**src/rtl/smg_scan_module.sv**
```systemverilog
`default_nettype none
// ============================================================================
// Module      : smg_scan_module
// Description : Six-digit multiplexed 7-segment scanner with per-frame data
//               snapshot, invalid-BCD marking and optional whole-display blink
//               (compiled only when SMG_BLINK_EN is defined).
// Revision    : 1.0 - initial release
// ============================================================================
module smg_scan_module #(
    parameter int T_SCAN       = 50000,
    parameter int BLINK_FRAMES = 83
) (
    input  logic        CLK,
    input  logic        RSTn,
    input  logic [23:0] Digit_Data,
`ifdef SMG_BLINK_EN
    input  logic        Blink,
`endif
    output logic [3:0]  Number_Data,
    output logic [5:0]  rScan,
    output logic        Frame_Done
);

    localparam int          C_CNT_W  = (T_SCAN > 1) ? $clog2(T_SCAN) : 1;
    localparam logic [C_CNT_W-1:0] C_CNT_LAST = C_CNT_W'(T_SCAN - 1);
    localparam logic [2:0]  C_IDX_LAST = 3'd5;
    localparam logic [5:0]  C_BLANK    = 6'b111_111;

    logic               started_q, started_d;
    logic [C_CNT_W-1:0] cnt_q,     cnt_d;
    logic [2:0]         idx_q,     idx_d;
    logic [23:0]        snap_q,    snap_d;
    logic [5:0]         scan_q,    scan_d;
    logic [3:0]         num_q,     num_d;
    logic               fd_q,      fd_d;
    logic               w_wrap;

    // Codes 10..15 collapse to 10, which the encoder shows as a lone decimal point.
    function automatic logic [3:0] f_bcd(input logic [3:0] d);
        return (d > 4'd9) ? 4'd10 : d;
    endfunction

    function automatic logic [3:0] f_pick(input logic [23:0] s, input logic [2:0] i);
        logic [3:0] r;
        case (i)
            3'd0:    r = s[3:0];
            3'd1:    r = s[7:4];
            3'd2:    r = s[11:8];
            3'd3:    r = s[15:12];
            3'd4:    r = s[19:16];
            default: r = s[23:20];
        endcase
        return r;
    endfunction

    always_comb begin
        started_d = started_q;
        cnt_d     = cnt_q;
        idx_d     = idx_q;
        snap_d    = snap_q;
        scan_d    = scan_q;
        num_d     = num_q;
        fd_d      = 1'b0;
        w_wrap    = 1'b0;
        if (!started_q) begin
            started_d = 1'b1;
            cnt_d     = '0;
            idx_d     = 3'd0;
            scan_d    = 6'b111_110;
            snap_d    = Digit_Data;
            num_d     = f_bcd(Digit_Data[3:0]);
        end else if (cnt_q == C_CNT_LAST) begin
            cnt_d = '0;
            if (idx_q == C_IDX_LAST) begin
                // Frame boundary: digit 0 bypasses the snapshot it is loading.
                idx_d  = 3'd0;
                snap_d = Digit_Data;
                num_d  = f_bcd(Digit_Data[3:0]);
                fd_d   = 1'b1;
                w_wrap = 1'b1;
            end else begin
                idx_d = idx_q + 3'd1;
                num_d = f_bcd(f_pick(snap_q, idx_d));
            end
            scan_d = ~(6'b000_001 << idx_d);
        end else begin
            cnt_d = cnt_q + 1'b1;
        end
    end

    always_ff @(posedge CLK or negedge RSTn) begin
        if (!RSTn) begin
            started_q <= 1'b0;
            cnt_q     <= '0;
            idx_q     <= 3'd0;
            snap_q    <= '0;
            scan_q    <= C_BLANK;
            num_q     <= 4'd0;
            fd_q      <= 1'b0;
        end else begin
            started_q <= started_d;
            cnt_q     <= cnt_d;
            idx_q     <= idx_d;
            snap_q    <= snap_d;
            scan_q    <= scan_d;
            num_q     <= num_d;
            fd_q      <= fd_d;
        end
    end

    assign Number_Data = num_q;
    assign Frame_Done  = fd_q;

`ifdef SMG_BLINK_EN
    localparam int C_BF_W = (BLINK_FRAMES > 1) ? $clog2(BLINK_FRAMES) : 1;
    localparam logic [C_BF_W-1:0] C_BF_LAST = C_BF_W'(BLINK_FRAMES - 1);

    logic [C_BF_W-1:0] bcnt_q, bcnt_d;
    logic              phase_q, phase_d;
    logic              blank_q, blank_d;

    // The wrap edge is the event that raises Frame_Done, so counting it here
    // aligns the phase flip with the first cycle of the new frame.
    always_comb begin
        bcnt_d  = bcnt_q;
        phase_d = phase_q;
        if (w_wrap) begin
            if (bcnt_q == C_BF_LAST) begin
                bcnt_d  = '0;
                phase_d = ~phase_q;
            end else begin
                bcnt_d = bcnt_q + 1'b1;
            end
        end
        blank_d = Blink & phase_d;
    end

    always_ff @(posedge CLK or negedge RSTn) begin
        if (!RSTn) begin
            bcnt_q  <= '0;
            phase_q <= 1'b0;
            blank_q <= 1'b0;
        end else begin
            bcnt_q  <= bcnt_d;
            phase_q <= phase_d;
            blank_q <= blank_d;
        end
    end

    assign rScan = scan_q | {6{blank_q}};
`else
    assign rScan = scan_q;
`endif

endmodule
`default_nettype wire
```
**config.mk**
```make
export PLATFORM = ihp-sg13g2
export DESIGN_NAME = smg_scan_module
export DESIGN_NICKNAME = d
export VERILOG_FILES = /design/src/rtl/smg_scan_module.sv
export SDC_FILE = /design/constraint.sdc
export NUM_CORES = 1
export LEC_CHECK = 0
export BUFFER_PORTS_ARGS = -buffer_cell sg13g2_buf_2
export CAP_MARGIN = 10
export CORE_ASPECT_RATIO = 0.9
export CORE_MARGIN = 17
export CORE_UTILIZATION = 50
export CTS_BUF_LIST = sg13g2_buf_2 sg13g2_buf_4 sg13g2_buf_8
export DETAILED_ROUTE_END_ITERATION = 7
export GPL_ROUTABILITY_DRIVEN = 0
export PLACE_DENSITY = 0.7
export SLEW_MARGIN = 20
export SYNTH_ARGS = -nofsm -noshare
export SYNTH_HDL_FRONTEND = slang
export SYNTH_SLANG_ARGS = --single-unit
```
**constraint.sdc**
```tcl
create_clock -name CLK -period 2.75 [get_ports CLK]
set_input_delay 0 -clock CLK [delete_from_list [all_inputs] [get_ports CLK]]
set_output_delay 0 -clock CLK [all_outputs]
set_load 0.005 [all_outputs]
```
==> metrics.txt, run 1 <==
result of the run=finished, final reports clean; clock latency of the later-clocked register in the worst-skew pair=230 ps; part of the Yosys area used for sequential elements=55.2%; Area growth, synth to finish=18.4%; CTS Sinks=55; top cell type's share of synthesized area=55.2%; DP Cell Count=296; Final #Nets=358; library cells used by synthesis=31; wire length of the first global-routing pass=12600 µm; final routed DRC violation total=0; Finish-stage setup viols=0; leading cell type in the layout, fill and taps excluded=dfrbpq_1; Worst Clk Skew=4.70 ps; Max rail drop VDD=2.45 mV; Hold Fails Final Rpt=0; number of global-route vias before repair=2099; cell count after synthesis=254; wire length per cell=22.9 µm; Maximum Capacitance Violations=0; number of antenna violations at the first check in global routing=0; number of tap instances=0; Metal3 Resource Use GR=10.3%; detailed-route wire length=7590 µm; global routing usage summed across all routing layers=6.42%; worst min path class=flip-flop to flip-flop; count of antenna diodes in the layout=0; yosys synthesis warning count=1; Placement Rows=24; category of the worst setup path capture point=flip-flop; grt Metal4 use=0%; starting utilization of the core area=51.9%; Post-Route Setup TNS=0 ps; synthesis-stage register bit count=55; boundary pin count=37; filler-free cell count of the finished design=331; CTS buffer count=9; total leakage power=264 nW; Setup WS post-layout=1090 ps; DIE HEIGHT=128 µm; Arrival @ worst endpoint=1770 ps; pwr/cell area=273 nW/µm²; most used cells in the layout excluding fill and tap cells=55 x dfrbpq_1, 36 x buf_2, 34 x mux2_1; detailed-placement wirelength estimate=5660 µm; H-tree depth=3; GRT overflow=0; buffer depth of the longest clock path=2; critical path type=flip-flop to flip-flop; CTS tree=done; routing usage on Metal2=16.2%; worst slew pin tran=485 ps; maximum clock frequency=0.604 GHz; die width=138 µm; register-to-register setup slack=1090 ps; total length of routed Metal4 wires=112 µm; fraction of layout instances using a drive strength above 1=13.9%; total routed wire length on the Metal2 layer=4070 µm; pin count of the biggest net entering global routing=9; Critical Path Fanout Max=8; number of nets with antenna violations after routing=0; worst slew slack as a fraction of its limit=80.7%; starting DRC count in detailed routing=108; clock-pin slew reported for the worst setup and hold paths after clock tree synthesis=50 ps; RSZ-0062 raised after global routing=no; leading register cell type out of synthesis=dfrbpq_1; minimum period implied by the final worst setup slack=1660 ps; final number of max-transition violations=0; DR pass1 iterations=4; via density per instance=5.77; post-synthesis average cell area=19.2 µm²; period utilization=60.2%; grt peak-use layer=Metal2; critical path data required time=2870 ps; Die Area=17600 µm²; total number of vias=1909; Cell Area, Synth=4880 µm²; cell type contributing the most total cell area after synthesis=dfrbpq_1; top cells by area in the synthesized netlist=dfrbpq_1 55%, mux2_1 13%, nor2_1 3.4%; synthesized net count=280; PortBufs=36; category of the worst setup path launch point=flip-flop; post-place setup slack=1120 ps; Clk Tree Root Cell=buf_4; number of max-fanout violations in the final report=0; area of the placeable core=9410 µm²; WL Metal3=3410 µm
-- cells by family (layout without fill, tap and decap cells) --
group / Yosys count / after routing / synth area share (%)
flops: 55 / 55 / 55.2
compound gates: 28 / 28 / 5.80
buf+inv: 26 / 103 / 3.75
mux: 35 / 35 / 13.4
simple gates: 94 / 94 / 17.2
xor+xnor: 15 / 15 / 4.46
other cells: 1 / 1 / 0.149
-- layer usage --
layer	part of all wire, %	vias to the layer above
Metal5	0	-
Metal4	1.5	0
Metal2	54	819
Metal3	45	23
Metal1	-	1067
-- registers in the layout (all words and copies together), names as in the netlist --
| signal | flops |
|---|---|
| Number_Data | 4 |
| started_q | 1 |
| Frame_Done | 1 |
| rScan | 6 |
| cnt_q | 16 |
| snap_q | 24 |
| idx_q | 3 |
-- critical path, cell delays in order, from the launching register on --
cell and delay, ps:
dfrbpq_1 230, and4_1 270, nand4_1 190, o21ai_1 280, nand2_2 190, buf_1 210, mux2_1 170
-- final timing paths --
path,start,to,cells after the start
min reg2reg,rScan[1]$_DFFE_PN1P_,rScan[1]$_DFFE_PN1P_,2
min,rScan[1]$_DFFE_PN1P_,rScan[1]$_DFFE_PN1P_,2
max in group asynchronous,RSTn,snap_q[16]$_DFFE_PN0P_,5
max reg2reg,cnt_q[0]$_DFF_PN0_,snap_q[13]$_DFFE_PN0P_,6
min in group asynchronous,RSTn,Number_Data[1]$_DFFE_PN0P_,2
max,cnt_q[0]$_DFF_PN0_,snap_q[13]$_DFFE_PN0P_,6
-- synthesized netlist by cell type (4+ instances only) --
cell type and n:
dfrbpq_1 55, mux2_1 34, nor2_1 23, nand2_1 21, a21oi_1 14, nand3_1 13
inv_1 12, buf_1 11, xor2_1 9, nand4_1 8, o21ai_1 7, nand2b_1 6
xnor2_1 6, and2_1 4, and4_1 4
-- what timing repair did --
action	4_1_cts	5_1_grt
setup buffers	0	0
hold buffers	25	0
endpoints found under the hold margin	26	0
resized for setup	0	0
-- final cells by class --
class                   instances  area (µm²)
fillers                       456        3630
flip-flops and latches         55        2690
multi-input cells             172        2000
repair buffers                 81         880
clock buffers                   9         131
inverters                      12        65.3
tie cells                       1        7.26
clock inverters                 1        5.44
-- metrics by stage --
step	utilization (%)	area, µm²	total power, mW	hold WS [ps]
after detailed placement	55.7	5230	1.29	193
after global routing	61.4	5780	1.63	298
after floorplan	-	4880	1.24	97.0
after global placement	55.7	5230	1.29	191
final	61.4	5780	1.58	296
after CTS	61.4	5780	1.58	301
-- where the power goes --
| group | switching [mW] | internal [mW] |
|---|---|---|
| combinational | 0.0494 | 0.0850 |
| clock | 0.156 | 0.122 |
| sequential | 0.0226 | 1.14 |
| total | 0.228 | 1.35 |
No activity file was read; power rests on OpenSTA's default activity.
==> run 2: changes to the inputs <==
Settings changed: ABC_AREA set to 1, PLACE_DENSITY 0.7 to 0.74.
Clock period 2.75 ns to 1.4 ns, I/O delays scaled along.
==> run 2 against run 1 <==
Sequential cell count stayed put. Power rose by 95%. Wire length rose by 8.5%. Critical path type unchanged. Largest power group unchanged.
==> metrics.txt, run 2 <==
critical path type=flip-flop to flip-flop; cell area after layout=5690 µm²; Hold Fails Final Rpt=0; GRT overflow=0; number of antenna violations at the first check in global routing=0; final number of max-transition violations=0; sequential cell area=2700 µm²; Maximum Capacitance Violations=0; minimum period implied by the final worst setup slack=1310 ps; most used cells in the layout excluding fill and tap cells=54 x dfrbpq_1, 41 x buf_2, 40 x inv_1; clock-pin slew reported for the worst setup and hold paths after clock tree synthesis=50 ps; period utilization=93.9%; Arrival @ worst endpoint=1430 ps; register name with the most flops=snap_q; wire length per cell=22.3 µm; Internal Power=2.61 mW; DIE HEIGHT=125 µm; total number of vias=2081; filler-free cell count of the finished design=369; critical path data required time=1520 ps; number of max-fanout violations in the final report=0; CTS buffer count=9; Critical Path Fanout Max=4; clock latency of the later-clocked register in the worst-skew pair=240 ps; final routed DRC violation total=0; CTS tree=done; worst slew pin tran=232 ps; cell count after synthesis=273; wire length of the first global-routing pass=13000 µm; number of flip-flops under the largest register name=24; net switching power figure=0.466 mW; fraction of layout instances using a drive strength above 1=18.7%; top cell type's share of synthesized area=58.9%; starting DRC count in detailed routing=94; DP Cell Count=332; switch share=15.1%; post-route core utilization=65.2%; yosys synthesis warning count=1; maximum clock frequency=0.761 GHz; filler cell count in the final layout=426; synthesis-stage register bit count=55; total leakage power=227 nW; Worst Clk Skew=4.63 ps; leading register cell type out of synthesis=dfrbpq_1; most common cell in the synthesized netlist=dfrbpq_1; Area growth, synth to finish=24.3%; number of global-route vias before repair=2193; leading cell type in the layout, fill and taps excluded=dfrbpq_1; fraction of power consumed by combinational cells=8.2%; proportion of power drawn by flip-flops and latches=73.9%; post-synthesis average cell area=16.8 µm²; via density per instance=5.64; DR pass1 iterations=4; worst min path class=input pin to flip-flop; number of tap instances=0; Finish-stage setup viols=0; library cells used by synthesis=26; detailed-placement wirelength estimate=6180 µm; RSZ-0062 raised after global routing=yes; instance area after placement=5090 µm²; area occupied by multi-input gates=1610 µm²; top cells by area in the synthesized netlist=dfrbpq_1 59%, nand2_1 6.0%, nor2_1 5.9%; PortBufs=36; Max rail drop VDD=4.47 mV; pin count of the biggest net entering global routing=9; H-tree depth=3; die width=135 µm; CTS Sinks=55; clock network fraction of design power=17.9%; Placement Rows=23; pwr/cell area=542 nW/µm²; boundary pin count=37; starting utilization of the core area=52.4%; Cell Area, Synth=4570 µm²; Clk Tree Root Cell=buf_4; synth cell count leaders=55 x dfrbpq_1, 41 x inv_1, 38 x nand2_1; area of the placeable core=8720 µm²; Final #Nets=396; result of the run=finished, final reports clean; part of the Yosys area used for sequential elements=58.9%; buffer depth of the longest clock path=2; global routing usage summed across all routing layers=6.95%; count of antenna diodes in the layout=0; worst slew slack as a fraction of its limit=90.7%; detailed-route wire length=8230 µm; Die Area=16800 µm²; category of the worst setup path launch point=flip-flop; cell type contributing the most total cell area after synthesis=dfrbpq_1; synthesized net count=299; number of nets with antenna violations after routing=0; category of the worst setup path capture point=flip-flop; Post-Route Setup TNS=0 ps
## run 2: cell types whose count changed after synthesis, sizes merged, moves of 9 or more
| cell | before | now |
|---|---|---|
| mux2 | 34 | 11 |
| o21ai | 7 | 26 |
| xor2 | 9 | 0 |
| nor3 | 2 | 20 |
| nand2 | 22 | 40 |
| inv | 12 | 41 |
| a21oi | 14 | 4 |
| nor2 | 23 | 37 |
## run 2: timing repair
action	4_1_cts	5_1_grt
endpoints found under the setup margin	0	36
hold buffers	23	1
setup buffers	0	3
gates resized for setup	0	12
endpoints found under the hold margin	24	6
## run 2: power by group through the flow
stage | clock [mW] | sequential, mW | combinational (mW)
2_1_floorplan | 0 | 2.29 | 0.113
3_3_place_gp | 0 | 2.30 | 0.197
3_5_place_dp | 0 | 2.30 | 0.203
4_1_cts | 0.568 | 2.27 | 0.242
5_1_grt | 0.621 | 2.28 | 0.275
6_report | 0.550 | 2.28 | 0.253
## run 2: layer usage
layer	part of all wire, %	vias to the layer above	routed length [µm]	GRT usage, %
Metal5	0	-	0	0
Metal4	1.9	0	158	0
Metal3	47	31	3830	12.0
Metal2	52	923	4240	16.1
Metal1	-	1127	-	-
## run 2: cell type report
| cell class | instances | share of cell area, % |
|---|---|---|
| Tie cell | 1 | 0.128 |
| Clock inverter | 1 | 0.0957 |
| Multi-Input combinational cell | 169 | 28.4 |
| Inverter | 41 | 3.99 |
| Timing Repair Buffer | 93 | 17.7 |
| Clock buffer | 9 | 2.30 |
| Sequential cell | 55 | 47.4 |
## run 2: per-stage QoR
| step | power (mW) | hold slack (ps) | setup slack, ps |
|---|---|---|---|
| after CTS | 3.09 | 1.49 | 1.66 |
| after floorplan | 2.40 | 97.0 | 117 |
| after global placement | 2.50 | 165 | 103 |
| after global routing | 3.18 | 42.9 | -15.0 |
| final | 3.08 | 59.8 | 85.2 |
| after detailed placement | 2.51 | 169 | 44.4 |
## run 2: critical path, stage by stage (launching register included)
cell and delay (ps):
dfrbpq_2 200, nand2_2 60, nor3_2 120, nand4_1 170
nor3_2 120, nand3_1 140, nor3_2 170, nand2_2 80
nand2b_2 40, nor2b_2 90
## run 2: cells by family after synthesis
kind of cell           count (synthesis)  share of synthesized area (%)
multiplexers                          11                           4.36
flip-flops                            55                           58.9
AO/OA/AOI/OAI                         41                           8.84
AND/OR/NAND/NOR                      117                           21.3
buffers and inverters                 48                           6.47
other                                  1                          0.159
## run 2: worst paths after layout
| path | from | end | slack (ps) | cells after the start |
|---|---|---|---|---|
| hold reg to reg | rScan[3]$_DFFE_PN1P_ | rScan[3]$_DFFE_PN1P_ | 290 | 2 |
| setup reg to reg | cnt_q[0]$_DFF_PN0_ | cnt_q[15]$_DFF_PN0_ | 90 | 9 |
| setup / recovery | cnt_q[0]$_DFF_PN0_ | cnt_q[15]$_DFF_PN0_ | 90 | 9 |
| max in group asynchronous | RSTn | cnt_q[11]$_DFF_PN0_ | 570 | 4 |
| min in group asynchronous | RSTn | snap_q[15]$_DFFE_PN0P_ | 370 | 2 |
| hold / removal | Digit_Data[3] | snap_q[3]$_DFFE_PN0P_ | 60 | 4 |
==> run 3: changes to the inputs <==
Settings changed: CORE_ASPECT_RATIO 0.9 to 0.75, CORE_MARGIN 17 to unset.
==> run 3 against run 2 <==
Final cell count up 1.6%. Via count down 1.8%. Sequential cell count unchanged. Register-to-register slack about the same. Core utilization up 0.74 points. Worst setup slack better by 7.4 ps. Sequential share of layout area down 0.49 points. Power about the same. Global-route usage down 0.29 points. Clock power about the same. Die area up 1.9%. Highest routed layer unchanged.
==> metrics.txt, run 3 (synthesis gave the netlist of run 2 again) <==
result of the run=finished, final reports clean; PortBufs=36; critical path type=flip-flop to flip-flop; number of tap instances=0; hold path start=Digit_Data[3]; register name with the most flops=snap_q; number of nets with antenna violations after routing=0; area of the placeable core=8730 µm²; leading cell type in the layout, fill and taps excluded=dfrbpq_1; starting DRC count in detailed routing=70; Hold Fails Final Rpt=0; category of the worst setup path launch point=flip-flop; worst slew slack as a fraction of its limit=87.3%; DR pass1 iterations=4; global routing usage summed across all routing layers=6.67%; die width=145 µm; Arrival @ worst endpoint=1420 ps; wire length per cell=21.5 µm; most used cells in the layout excluding fill and tap cells=52 x dfrbpq_1, 40 x inv_1, 39 x buf_2; clock-pin slew reported for the worst setup and hold paths after clock tree synthesis=50 ps; Critical Path Fanout Max=4; Final #Nets=402; CTS buffer count=9; via density per instance=5.45; number of antenna violations at the first check in global routing=0; final routed DRC violation total=0; number of flip-flops under the largest register name=24; routing usage on Metal2=15.9%; Area growth, synth to finish=25.8%; register-to-register setup slack=90 ps; Post-Route Setup TNS=0 ps; DIE HEIGHT=118 µm; category of the worst setup path capture point=flip-flop; WL Metal3=3800 µm; total leakage power=220 nW; minimum period implied by the final worst setup slack=1310 ps; cell-by-cell listing of the critical path=nand2_2 -> nor3_2 -> nand4_1 -> nor3_2 -> nand3_1 -> nor3_2 -> buf_1 -> o21ai_1 -> nor2b_1; critical path data required time=1520 ps; Worst path depth=9; number of max-fanout violations in the final report=0; reg-to-reg startpoint=cnt_q[0]$_DFF_PN0_; CP dominant cell by count=nor3_2; maximum clock frequency=0.765 GHz; Placement Rows=21; GRT overflow=0; pwr/cell area=536 nW/µm²; count of buffering cells on the critical path with inverters included=1; grt peak-use layer=Metal2; starting utilization of the core area=52.4%; filler-free cell count of the finished design=375; smallest hold slack=54.8 ps; H-tree depth=3; Maximum Capacitance Violations=0; Clk Tree Root Cell=buf_4; buffer depth of the longest clock path=2; count of antenna diodes in the layout=0; RSZ-0062 raised after global routing=yes; DP Cell Count=332; worst stage delay on the critical path=200 ps; worst min path class=input pin to flip-flop; total routed wire length on the Metal2 layer=4190 µm; Metal3 Resource Use GR=11.3%; cell family contributing the most delay on the critical path=simple AND/OR/NAND/NOR gates; detailed-placement wirelength estimate=5930 µm; number of global-route vias before repair=2182; depth of the worst register-to-register path=9; clock latency of the later-clocked register in the worst-skew pair=240 ps; post-route core utilization=65.9%; pin count of the biggest net entering global routing=9; period utilization=93.4%; Max rail drop VDD=4.85 mV; Worst Clk Skew=5.03 ps; fraction of layout instances using a drive strength above 1=18.9%; CTS Sinks=55; endpoint of the lowest-slack register-to-register path=cnt_q[14]$_DFF_PN0_; boundary pin count=37; CTS tree=done; worst slew pin tran=317 ps; wire length of the first global-routing pass=12900 µm; detailed-route wire length=8070 µm; final number of max-transition violations=0; total number of vias=2044; destination of the critical timing path=cnt_q[14]$_DFF_PN0_; total length of routed Metal4 wires=79 µm; total power consumption of the routed design=3.08 mW; grt Metal4 use=0%; launch point of the worst path=cnt_q[0]$_DFF_PN0_; Die Area=17100 µm²; cell at the slowest stage of the critical path=dfrbpq_2; Finish-stage setup viols=0
-- run 3: through the flow --
stage / instance area (µm²) / setup WS, ps
6_report: 5750 / 92.7
5_1_grt: 5750 / -63.3
4_1_cts: 5620 / 67.2
3_5_place_dp: 5090 / 76.2
3_3_place_gp: 5090 / 107
2_1_floorplan: 4570 / 117
-- run 3: final cells by class --
type / count / area (µm²)
tie: 1 / 7.26
clock inverter: 1 / 5.44
timing repair buffer: 99 / 1070
clock buffer: 9 / 131
fill: 434 / 2970
inverter: 41 / 227
sequential: 55 / 2700
multi-input combinational: 169 / 1610
-- run 3: worst min-delay path, delay by kind of cell --
family                 cells  cell delay (ps)
AND/OR/NAND/NOR            3              170
buffers and inverters      1               60
-- run 3: per-layer routing --
metal,vias to the layer above,part of all wire (%)
Metal2,890,52
Metal3,16,47
Metal4,0,0.98
Metal5,-,0
Metal1,1138,-
-- run 3: worst min path at each step --
stage | endpoint | slack, ps | cells after the start
3_5_place_dp | snap_q[21]$_DFFE_PN0P_ | 170 | 3
2_1_floorplan | Frame_Done$_DFF_PN0_ | 100 | 0
4_1_cts | snap_q[3]$_DFFE_PN0P_ | 50 | 4
5_1_grt | snap_q[3]$_DFFE_PN0P_ | 50 | 4
6_report | snap_q[3]$_DFFE_PN0P_ | 50 | 4
3_3_place_gp | snap_q[14]$_DFFE_PN0P_ | 170 | 3
-- run 3: timing repair --
| item | 4_1_cts | 5_1_grt |
|---|---|---|
| gates resized for setup | 0 | 15 |
| hold buffers | 24 | 0 |
| setup buffers | 0 | 9 |
| hold endpoints to repair | 26 | 0 |
| endpoints found under the setup margin | 0 | 29 |
-- run 3: power breakdown --
group	internal [mW]	total [mW]	switching (mW)
sequential	2.24	2.27	0.0368
clock	0.239	0.552	0.312
combinational	0.145	0.256	0.112
